`src/rtl/spi_pkg.sv`:
```
// Shared constants and FSM state type for the SPI slave.
package spi_pkg;

    localparam int unsigned DATA_W_DEF      = 8;
    localparam int unsigned SYNC_STAGES_DEF = 2;

    typedef enum logic [0:0] {
        StIdle  = 1'b0,
        StShift = 1'b1
    } state_e;

endpackage

```
`src/rtl/spi_sync.sv`:
```
// Multi-flop synchronizer for one asynchronous input, with a programmable reset level.
module spi_sync #(
    parameter int unsigned STAGES  = 2,
    parameter logic        RST_VAL = 1'b0
) (
    input  logic clk,
    input  logic rst,
    input  logic i_d,
    output logic o_q
);

    logic [STAGES-1:0] r_sync;

    always_ff @(posedge clk or posedge rst) begin
        if (rst) begin
            r_sync <= {STAGES{RST_VAL}};
        end else begin
            r_sync <= {r_sync[STAGES-2:0], i_d};
        end
    end

    assign o_q = r_sync[STAGES-1];

endmodule

```
`src/rtl/spi_slave.sv`:
```
// Mode-0 SPI slave: synchronized sclk/cs_n/mosi, MSB-first shifting, one-entry tx buffer,
// rx word register with valid pulse, and tx underrun reporting.
module spi_slave
    import spi_pkg::*;
#(
    parameter int unsigned DATA_W      = DATA_W_DEF,
    parameter int unsigned SYNC_STAGES = SYNC_STAGES_DEF
) (
    input  logic              clk,
    input  logic              rst,
    input  logic              sclk,
    input  logic              cs_n,
    input  logic              mosi,
    output logic              miso,
    output logic              miso_oe,
    input  logic [DATA_W-1:0] tx_data,
    input  logic              tx_valid,
    output logic              tx_ready,
    output logic [DATA_W-1:0] rx_data,
    output logic              rx_valid,
    output logic              tx_underrun,
    output logic              busy
);

    localparam int unsigned       CNT_W = $clog2(DATA_W + 1);
    localparam logic [CNT_W-1:0] LAST  = CNT_W'(DATA_W - 1);

    logic w_sclk_s, w_cs_n_s, w_mosi_s;
    logic r_sclk_prev, r_cs_n_prev;
    logic [SYNC_STAGES-1:0] r_flush;
    logic r_cs_ok;

    state_e r_state, w_state_next;

    logic [CNT_W-1:0]  r_cnt;
    logic [DATA_W-1:0] r_rx_sr, r_tx_sr, r_tx_buf, r_rx_data;
    logic              r_buf_full, r_rx_valid, r_underrun;

    logic w_sclk_rise, w_sclk_fall, w_cs_fall, w_cs_rise;
    logic w_active, w_wrap, w_word_start, w_tx_hs;

    spi_sync #(.STAGES(SYNC_STAGES), .RST_VAL(1'b0)) u_sync_sclk (
        .clk (clk),
        .rst (rst),
        .i_d (sclk),
        .o_q (w_sclk_s)
    );

    spi_sync #(.STAGES(SYNC_STAGES), .RST_VAL(1'b1)) u_sync_cs_n (
        .clk (clk),
        .rst (rst),
        .i_d (cs_n),
        .o_q (w_cs_n_s)
    );

    spi_sync #(.STAGES(SYNC_STAGES), .RST_VAL(1'b0)) u_sync_mosi (
        .clk (clk),
        .rst (rst),
        .i_d (mosi),
        .o_q (w_mosi_s)
    );

    assign w_sclk_rise = w_sclk_s & ~r_sclk_prev;
    assign w_sclk_fall = ~w_sclk_s & r_sclk_prev;
    // A fall only counts once cs_n has been seen high after the synchronizers flushed,
    // so a cs_n held low across reset release cannot start a word.
    assign w_cs_fall   = r_cs_ok & r_cs_n_prev & ~w_cs_n_s;
    assign w_cs_rise   = ~r_cs_n_prev & w_cs_n_s;

    assign w_active     = (r_state == StShift) && !w_cs_rise;
    assign w_wrap       = w_active && w_sclk_rise && (r_cnt == LAST);
    assign w_word_start = ((r_state == StIdle) && w_cs_fall) || w_wrap;
    assign w_tx_hs      = tx_valid && !r_buf_full;

    always_ff @(posedge clk or posedge rst) begin
        if (rst) begin
            r_state <= StIdle;
        end else begin
            r_state <= w_state_next;
        end
    end

    always_comb begin
        w_state_next = r_state;
        unique case (r_state)
            StIdle:  if (w_cs_fall) w_state_next = StShift;
            StShift: if (w_cs_rise) w_state_next = StIdle;
            default: w_state_next = StIdle;
        endcase
    end

    always_ff @(posedge clk or posedge rst) begin
        if (rst) begin
            r_sclk_prev <= 1'b0;
            r_cs_n_prev <= 1'b1;
            r_flush     <= '0;
            r_cs_ok     <= 1'b0;
            r_cnt       <= '0;
            r_rx_sr     <= '0;
            r_tx_sr     <= '0;
            r_tx_buf    <= '0;
            r_rx_data   <= '0;
            r_buf_full  <= 1'b0;
            r_rx_valid  <= 1'b0;
            r_underrun  <= 1'b0;
        end else begin
            r_sclk_prev <= w_sclk_s;
            r_cs_n_prev <= w_cs_n_s;
            r_flush     <= {r_flush[SYNC_STAGES-2:0], 1'b1};
            if (r_flush[SYNC_STAGES-1] && w_cs_n_s) begin
                r_cs_ok <= 1'b1;
            end
            r_rx_valid <= 1'b0;
            r_underrun <= 1'b0;

            // A same-cycle handshake refills the buffer after the word start drained it.
            if (w_tx_hs) begin
                r_tx_buf   <= tx_data;
                r_buf_full <= 1'b1;
            end else if (w_word_start) begin
                r_buf_full <= 1'b0;
            end

            // No shift on the fall right after a wrap: the new word's MSB must stay on miso.
            if (w_word_start) begin
                r_tx_sr    <= r_buf_full ? r_tx_buf : '0;
                r_underrun <= ~r_buf_full;
            end else if (w_active && w_sclk_fall && (r_cnt != '0)) begin
                r_tx_sr <= r_tx_sr << 1;
            end

            if (w_active && w_sclk_rise) begin
                r_rx_sr <= {r_rx_sr[DATA_W-2:0], w_mosi_s};
                if (w_wrap) begin
                    r_cnt      <= '0;
                    r_rx_data  <= {r_rx_sr[DATA_W-2:0], w_mosi_s};
                    r_rx_valid <= 1'b1;
                end else begin
                    r_cnt <= r_cnt + 1'b1;
                end
            end else if (!w_active) begin
                r_cnt   <= '0;
                r_rx_sr <= '0;
            end
        end
    end

    assign busy        = (r_state == StShift);
    assign miso        = busy ? r_tx_sr[DATA_W-1] : 1'b0;
    assign miso_oe     = busy;
    assign tx_ready    = ~r_buf_full;
    assign rx_data     = r_rx_data;
    assign rx_valid    = r_rx_valid;
    assign tx_underrun = r_underrun;

endmodule

```
`config.mk`:
```
export PLATFORM = ihp-sg13g2
export DESIGN_NAME = spi_slave
export DESIGN_NICKNAME = d
export VERILOG_FILES = /design/src/rtl/spi_pkg.sv /design/src/rtl/spi_sync.sv /design/src/rtl/spi_slave.sv
export SDC_FILE = /design/constraint.sdc
export NUM_CORES = 1
export LEC_CHECK = 0
export ABC_AREA = 1
export ABC_CLOCK_PERIOD_IN_PS = 1700
export BUFFER_PORTS_ARGS = -buffer_cell sg13g2_buf_4
export CORE_AREA = 20 20 102 105
export DETAILED_ROUTE_END_ITERATION = 8
export DIE_AREA = 0 0 122 125
export PLACE_DENSITY = 0.84
export SETUP_SLACK_MARGIN = 0.05
export SYNTH_ARGS = -nofsm -noshare
export SYNTH_HDL_FRONTEND = slang
export SYNTH_SLANG_ARGS = --single-unit
```
`constraint.sdc`:
```
create_clock -name clk -period 1.7 [get_ports clk]
set_input_delay 0.34 -clock clk [delete_from_list [all_inputs] [get_ports clk]]
set_output_delay 0.34 -clock clk [all_outputs]
set_load 0.05 [all_outputs]
```
==> results of run 1 <==
[state kept, by name, summed over array words and instances (netlist names)]
name	cells
u_sync_sclk.r_sync	2
busy	1
u_sync_cs_n.r_sync	2
r_buf_full	1
r_cnt	4
rx_data	8
r_tx_buf	8
r_cs_n_prev	1
r_flush	2
r_cs_ok	1
r_sclk_prev	1
r_rx_sr	7
rx_valid	1
u_sync_mosi.r_sync	2
r_tx_sr	8
tx_underrun	1
[metal layers]
layer   up-vias  GRT usage [%]
Metal1      739              -
Metal2      562           13.5
Metal3       14           7.72
Metal4        0         0.0608
Metal5        -              0
[layout make-up]
cell class / count / share of cell area [%]
sequential: 50 / 57.5
multi-input combinational: 104 / 23.2
timing repair buffer: 44 / 12.5
clock buffer: 9 / 3.07
inverter: 21 / 2.81
clock inverter: 6 / 0.766
tie: 1 / 0.170
[power groups by stage]
| stage | clock (mW) | sequential, mW | combinational (mW) |
|---|---|---|---|
| floorplan | 0 | 1.95 | 0.252 |
| global placement | 0 | 1.96 | 0.337 |
| detailed placement | 0 | 1.97 | 0.347 |
| CTS | 0.469 | 1.95 | 0.352 |
| global route | 0.512 | 1.96 | 0.391 |
| finish | 0.453 | 1.94 | 0.349 |
[worst reg2reg max path: cells and delay by family, from the launching register on]
kind	cells	stage delay (ps)
flip-flops	1	240
AND/OR/NAND/NOR	4	550
buffers and inverters	2	250
AO/OA/AOI/OAI	1	60
[cell usage in the layout, fill, tap and decap left out]
cell type	n
buf_8	1
a21o_1	1
a21oi_1	9
nor2_2	4
inv_2	3
nor3_1	3
nor2b_1	2
nand2_2	5
dfrbpq_1	50
tiehi	1
mux2_1	9
nand3b_1	1
o21ai_1	24
inv_1	24
nand4_1	1
buf_4	36
nand3_1	11
buf_2	1
buf_1	15
nor2_1	13
nand2_1	21
[logic make-up after synthesis]
logic type      count (synthesis)  synth area share [%]
buf+inv                        27                  4.91
flops                          50                  67.6
compound gates                 34                  8.61
simple gates                   61                  14.2
other cells                     1                 0.200
mux                             9                  4.51
[per-stage QoR]
| step | power [mW] | utilization, % |
|---|---|---|
| 6_report | 2.74 | 65.8 |
| 5_1_grt | 2.86 | 65.8 |
| 4_1_cts | 2.77 | 65.8 |
| 3_5_place_dp | 2.32 | 63.3 |
| 3_3_place_gp | 2.30 | 63.3 |
| 2_1_floorplan | 2.20 | - |
[worst min path at each step]
stage	startpoint	cells past startpoint	to
after global placement	u_sync_cs_n.r_sync[0]	0	u_sync_cs_n.r_sync[1]
after CTS	sclk	1	u_sync_sclk.r_sync[0]
final	u_sync_sclk.r_sync[0]	0	u_sync_sclk.r_sync[1]
after detailed placement	u_sync_sclk.r_sync[0]	0	u_sync_sclk.r_sync[1]
after floorplan	r_flush[0]	0	r_flush[1]
after global routing	sclk	1	u_sync_sclk.r_sync[0]
==> impl_metrics.yaml, run 1 <==
routing:
  drc: 0
  routed_wirelength_um: 5210
  dr_wl_metal4_um: 89
  antenna_left: 0
  via_per_inst: 5.60
  drt-wirelength-per-cell_um: 22.2
  dr.pass1.iters: 4
  top_layer_used: "Metal4"
  drtIter0Drc: 77
  routed-wl-metal3_um: 2280
  vias: 1315
  drt-metal2-wl_um: 2850
place:
  portBuffers: 27
  place_ws_ps: 562
  dpl.cell_count: 220
  place_hpwl_um: 4010
  gp_congestion: 0.493
  place_area_mm2: 0.00410
sta:
  layout_worst_path_cycle_share_pct: 71.7
  min_period_ps: 1220
  fmax_mhz: 820
  worst_slew_pin_slew_ps: 349
  setup-tns-final_ps: 0
  rsz0062_at_grt: "no"
  final.setup_skew_ps: 5.64
  hold_violations: 0
  final_max_slew_viol_count: 0
  fanout_violations: 0
  setup_viol: 0
  relSlewSlack_pct: 86.1
  holdWs_ps: 194
  setup_ws_ps: 481
worst_setup_path:
  crit_end: "r_tx_sr[4]"
  rr_worst_depth: 7
  cp-startpoint: "busy"
  arrival_ps: 1320
  cp-end-kind: "flip-flop"
  critPathMaxFanout: 8
  r2r_end: "r_tx_sr[4]"
  cp_slowest_cell: "dfrbpq_1"
  path_cells: "inv_2 > nand4_1 > nor2b_1 > buf_1 > nand2_2 > nor2_1 > a21oi_1"
  startpoint_type: "flip-flop"
  cpPeakStageDelay_ps: 240
  reg2reg_slack_ps: 480
  path_buf_inv: 2
  r2r-start: "busy"
  critPathRequiredTime_ps: 1800
  worstSetupPathType: "flip-flop to flip-flop"
  path_delay_family: "simple AND/OR/NAND/NOR gates"
  critical_path_depth: 7
die:
  placementRows: 21
  n_tap_cell: 0
  dieArea_mm2: 0.0153
  io_pins: 28
  die_width_um: 122
  fp.dieH_um: 125
  start_util_pct: 55.9
  core_mm2: 0.00648
grt:
  grt_max_degree: 9
  grt_pass1_wl_um: 8520
  grt_antenna_before_repair: 0
  gr-usage-all-layers_pct: 5.17
  grt_pass1_vias: 1372
  grt_overflow_total: 0
synthesis:
  ys_ff_latch: 50
  synth_top_cell_by_area: "dfrbpq_1"
  synth-main-ff-cell: "dfrbpq_1"
  synthCells: 182
  ys_seq_area_share_pct: 67.6
  synthMostInstantiatedCell: "dfrbpq_1"
  yosys-top-cells-area: "dfrbpq_1, o21ai_1, mux2_1, nand2_1, nand3_1"
  synth.distinct_cells: 20
  synth_area_per_cell_um2: 19.9
  ys_warn_count: 1
  syn_area_mm2: 0.00362
  netlist.area_leader.share_pct: 67.6
  synth_nets: 196
  synth_common_cells: "dfrbpq_1, o21ai_1, nand2_1, inv_1, nor2_1"
clocking:
  clk_pin_slew_ps: 50
  cts_max_path_buffers: 2
  h-tree-depth: 3
  cts_tree: "done"
  cts_setup_buffers: 0
  hold_buffers: 0
  clockRootBuffer: "buf_4"
  clk_latency_ps: 230
  cts.repair.resized: 0
  cts_sinks: 50
  cts_buffers: 9
final_layout:
  drive_gt1_share_pct: 21.3
  finalNonFillerCells: 235
  diodes: 0
  multi_input_area_um2: 989
  num-fill-cells: 316
  area_growth_pct: 17.6
  register_area_mm2: 0.00245
  final_cell_area_mm2: 0.00426
  final_nets: 245
worst_hold_path:
  hold_path.class: "flip-flop to flip-flop"
pwr:
  switching_share_pct: 18.8
  power.density_mw_per_mm2: 644
  combPwrFrac_pct: 12.7
  clkPwrFrac_pct: 16.5
  irDropWorstVdd_uv: 8860
  seq_power_share_pct: 70.8
  power_leakage_nw: 163
  p_int_mw: 2.23
  switching_power_uw: 515
run_status:
  status: "finished clean"
job:
  cap_violations: 0
(Power assumes the default switching activity.)
==> inputs of run 2 (changes only) <==
Settings changed: ABC_CLOCK_PERIOD_IN_PS 1700 to 1200.
Clock period 1.7 ns to 1.2 ns, I/O delays scaled along.
==> impl_metrics.yaml, run 2 (synthesis results as in run 1) <==
place:
  portBuffers: 27
  gp_congestion: 0.491
  place_ws_ps: 101
  place_hpwl_um: 4030
  place_area_mm2: 0.00412
  dpl.cell_count: 222
routing:
  drt-wirelength-per-cell_um: 21.8
  dr.pass1.iters: 4
  via_per_inst: 5.60
  vias: 1344
  drc: 0
  drtIter0Drc: 47
  antenna_left: 0
  routed_wirelength_um: 5240
clocking:
  h-tree-depth: 3
  cts_sinks: 50
  clk_pin_slew_ps: 50
  cts_max_path_buffers: 2
  clockRootBuffer: "buf_4"
  clk_latency_ps: 230
  cts_buffers: 9
  cts_tree: "done"
pwr:
  power_leakage_nw: 160
  seq_power_share_pct: 70.8
  power.density_mw_per_mm2: 903
  switching_share_pct: 18.7
  clkPwrFrac_pct: 16.2
  combPwrFrac_pct: 12.9
  irDropWorstVdd_uv: 5140
  switching_power_uw: 728
  p_int_mw: 3.16
final_layout:
  register_area_mm2: 0.00245
  finalNonFillerCells: 240
  fin_util_pct: 66.5
  diodes: 0
  area_growth_pct: 18.9
  mostFrequentLayoutCell: "dfrbpq_1"
  num-fill-cells: 323
  final_cell_mix: "dfrbpq_1, buf_4, o21ai_1"
  final_nets: 250
  final_cell_area_mm2: 0.00431
  multi_input_area_um2: 989
  drive_gt1_share_pct: 22.1
die:
  io_pins: 28
  start_util_pct: 55.9
  n_tap_cell: 0
  core_mm2: 0.00648
  dieArea_mm2: 0.0153
  die_width_um: 122
  fp.dieH_um: 125
  placementRows: 21
sta:
  rsz0062_at_grt: "no"
  relSlewSlack_pct: 91.1
  worst_slew_pin_slew_ps: 223
  setup-tns-final_ps: 0
  setup_ws_ps: 169
  fmax_mhz: 969
  hold_violations: 0
  final.setup_skew_ps: 5.29
  final_max_slew_viol_count: 0
  layout_worst_path_cycle_share_pct: 86.0
  min_period_ps: 1030
  setup_viol: 0
  fanout_violations: 0
worst_hold_path:
  min_to: "u_sync_sclk.r_sync[0]"
  hold_path.class: "primary input to flip-flop"
  min_path_cells: 1
  hp-start: "sclk"
grt:
  grt_overflow_total: 0
  grt_antenna_before_repair: 0
  gr-usage-all-layers_pct: 5.01
  grt_max_degree: 9
  grt_pass1_vias: 1395
  grt_pass1_wl_um: 8290
worst_setup_path:
  arrival_ps: 1140
  critPathRequiredTime_ps: 1310
  cp-end-kind: "flip-flop"
  reg2reg_slack_ps: 170
  rr_worst_depth: 7
  r2r_end: "r_tx_sr[5]"
  worstSetupPathType: "flip-flop to flip-flop"
  r2r-start: "r_cnt[0]"
  startpoint_type: "flip-flop"
  critPathMaxFanout: 8
job:
  cap_violations: 0
run_status:
  status: "finished clean"
[run 2: changes by cell type in the layout (fill, tap and decap cells not counted)]
cell / delta
inv_1: -1
buf_1: +3
buf_2: +1
inv_2: +1
buf_4: +1
[run 2: critical path, cell delays in order, from the launching register on]
cell and delay [ps]:
dfrbpq_1 230, nand3_1 100, nor2_2 100, nand2_2 110
nand2_2 50, buf_2 130, nand3_1 100, a21oi_1 80
[run 2: worst max path at each step]
stage	cells after the start	endpoint	slack [ps]	startpoint
after floorplan	7	r_tx_sr[1]	180	busy
after global placement	6	r_tx_sr[7]	130	busy
after detailed placement	6	r_tx_sr[3]	100	busy
after CTS	6	r_tx_sr[7]	80	busy
after global routing	7	r_tx_sr[5]	60	busy
final	7	r_tx_sr[5]	170	r_cnt[0]
[run 2: repair_timing]
| item | in CTS | in global routing |
|---|---|---|
| resized for setup | 0 | 1 |
| hold buffers | 0 | 0 |
| setup buffers | 0 | 3 |
| endpoints found under the setup margin | 0 | 8 |
[run 2: layer usage]
layer	GRT usage, %	routed length [µm]	share of wire [%]
Metal5	0	0	0
Metal4	0	60	1.1
Metal3	7.89	2250	43
Metal2	12.6	2930	56
[run 2: area by class of cell]
cell class | count | area share (%)
clock buffers | 9 | 3.03
tie cells | 1 | 0.168
multi-input cells | 104 | 22.9
clock inverters | 6 | 0.758
repair buffers | 49 | 13.4
inverters | 21 | 2.82
flip-flops and latches | 50 | 56.8
[run 2: power by group through the flow]
| stage | Clock [mW] | Sequential (mW) | Combinational, mW |
|---|---|---|---|
| after global placement | 0 | 2.78 | 0.485 |
| after floorplan | 0 | 2.75 | 0.357 |
| final | 0.631 | 2.76 | 0.503 |
| after CTS | 0.650 | 2.76 | 0.503 |
| after detailed placement | 0 | 2.79 | 0.502 |
| after global routing | 0.700 | 2.78 | 0.544 |
[run 2: stage by stage]
stage               hold slack (ps)  power, mW
floorplan                       184       3.11
CTS                            86.4       3.91
global placement                184       3.27
finish                         96.4       3.89
detailed placement              185       3.29
global route                   68.0       4.02
==> inputs of run 3 (changes only) <==
Settings changed: ABC_CLOCK_PERIOD_IN_PS 1200 to 1100.
Clock period 1.2 ns to 1.1 ns, I/O delays scaled along.
==> impl_metrics.yaml, run 3 (synthesis results as in run 1) <==
run_status:
  status: "finished clean"
worst_setup_path:
  rr_worst_depth: 7
  cp-end-kind: "flip-flop"
  cp_slowest_cell: "dfrbpq_2"
  startpoint_type: "flip-flop"
  r2r_end: "r_tx_sr[6]"
  reg2reg_slack_ps: 110
  path_cells: "inv_2 > nand4_1 > buf_2 > nor2b_2 > buf_2 > o21ai_1 > a21oi_1"
  cpPeakStageDelay_ps: 220
  path_common_cell: "buf_2"
  arrival_ps: 1090
  critPathMaxFanout: 6
  r2r-start: "busy"
  worstSetupPathType: "flip-flop to flip-flop"
  critPathRequiredTime_ps: 1210
clocking:
  cts_sinks: 50
  clockRootBuffer: "buf_4"
  cts_max_path_buffers: 2
  cts_tree: "done"
  hold_buffers: 0
  clk_pin_slew_ps: 50
  cts_buffers: 9
  h-tree-depth: 3
  clk_latency_ps: 230
grt:
  gr-usage-all-layers_pct: 5.19
  grt_antenna_before_repair: 0
  grt_overflow_total: 0
  grt_max_degree: 9
  grt_pass1_wl_um: 8640
  grt_pass1_vias: 1438
sta:
  worst_slew_pin_slew_ps: 216
  layout_worst_path_cycle_share_pct: 89.7
  rsz0062_at_grt: "yes"
  fmax_mhz: 1010
  min_period_ps: 987
  final_max_slew_viol_count: 0
  final.setup_skew_ps: 4.26
  setup-tns-final_ps: 0
  relSlewSlack_pct: 91.4
  fanout_violations: 0
  hold_violations: 0
  setup_viol: 0
pwr:
  irDropWorstVdd_uv: 7630
  power_leakage_nw: 157
  power_mw: 4.27
  power.density_mw_per_mm2: 968
final_layout:
  final_nets: 258
  final_cell_mix: "dfrbpq_1, buf_4, o21ai_1"
  mostFrequentLayoutCell: "dfrbpq_1"
  drive_gt1_share_pct: 27.4
  fin_util_pct: 68.0
  area_growth_pct: 21.6
  finalNonFillerCells: 248
  diodes: 0
die:
  core_mm2: 0.00648
  placementRows: 21
  io_pins: 28
  dieArea_mm2: 0.0153
  n_tap_cell: 0
  start_util_pct: 55.9
  die_width_um: 122
  fp.dieH_um: 125
routing:
  drc: 0
  vias: 1361
  via_per_inst: 5.49
  dr.pass1.iters: 4
  routed_wirelength_um: 5290
  antenna_left: 0
  drt-wirelength-per-cell_um: 21.3
  drtIter0Drc: 36
place:
  portBuffers: 27
  gp_congestion: 0.491
  dpl.cell_count: 223
  place_hpwl_um: 4040
worst_hold_path:
  hp-start: "sclk"
  hold_path.class: "primary input to flip-flop"
  min_to: "u_sync_sclk.r_sync[0]"
  min_path_cells: 1
job:
  cap_violations: 0
[run 3: cell type report]
class,count,area (µm²)
timing repair buffer,57,655
tie,1,7.26
sequential,50,2450
fill,308,2070
clock buffer,9,131
inverter,21,123
multi-input combinational,104,1000
clock inverter,6,32.7
[run 3: power by group]
part | switching (mW) | internal, mW
sequential | 0.133 | 2.88
clock | 0.368 | 0.317
combinational | 0.297 | 0.272
total | 0.798 | 3.47
[run 3: worst max-delay path by stage]
stage / slack [ps] / from / endpoint / depth (start not counted)
floorplan: 80 / busy / r_tx_sr[1] / 7
global placement: 60 / busy / r_tx_sr[5] / 6
detailed placement: -6 / busy / r_tx_sr[4] / 6
CTS: 60 / busy / r_tx_sr[1] / 7
global route: 20 / r_cnt[0] / r_tx_sr[3] / 7
finish: 110 / busy / r_tx_sr[6] / 7
[run 3: routing by layer]
layer,global-route usage (%),routed length (µm),vias up
Metal2,12.9,2880,587
Metal5,0,0,-
Metal4,0,63,0
Metal1,-,-,760
Metal3,8.28,2350,14
[run 3: what timing repair did]
action | in CTS | in global routing
setup buffers | 3 | 7
resized for setup | 1 | 9
pin swaps | 1 | 7
setup endpoints to repair | 8 | 20
[run 3: critical path: cells and delay by family, from the launching register on]
kind / cells / cell delay, ps
AND/OR/NAND/NOR: 2 / 200
buffers and inverters: 3 / 290
flip-flops: 1 / 220
AO/OA/AOI/OAI: 2 / 160
[run 3: stage by stage]
stage	cell area [µm²]	worst slack (ps)	hold WS (ps)
after floorplan	3630	80.6	184
after global placement	4130	60.9	184
after detailed placement	4130	-6.29	184
after CTS	4330	56.0	65.5
after global routing	4410	20.5	45.4
final	4410	113	77.3
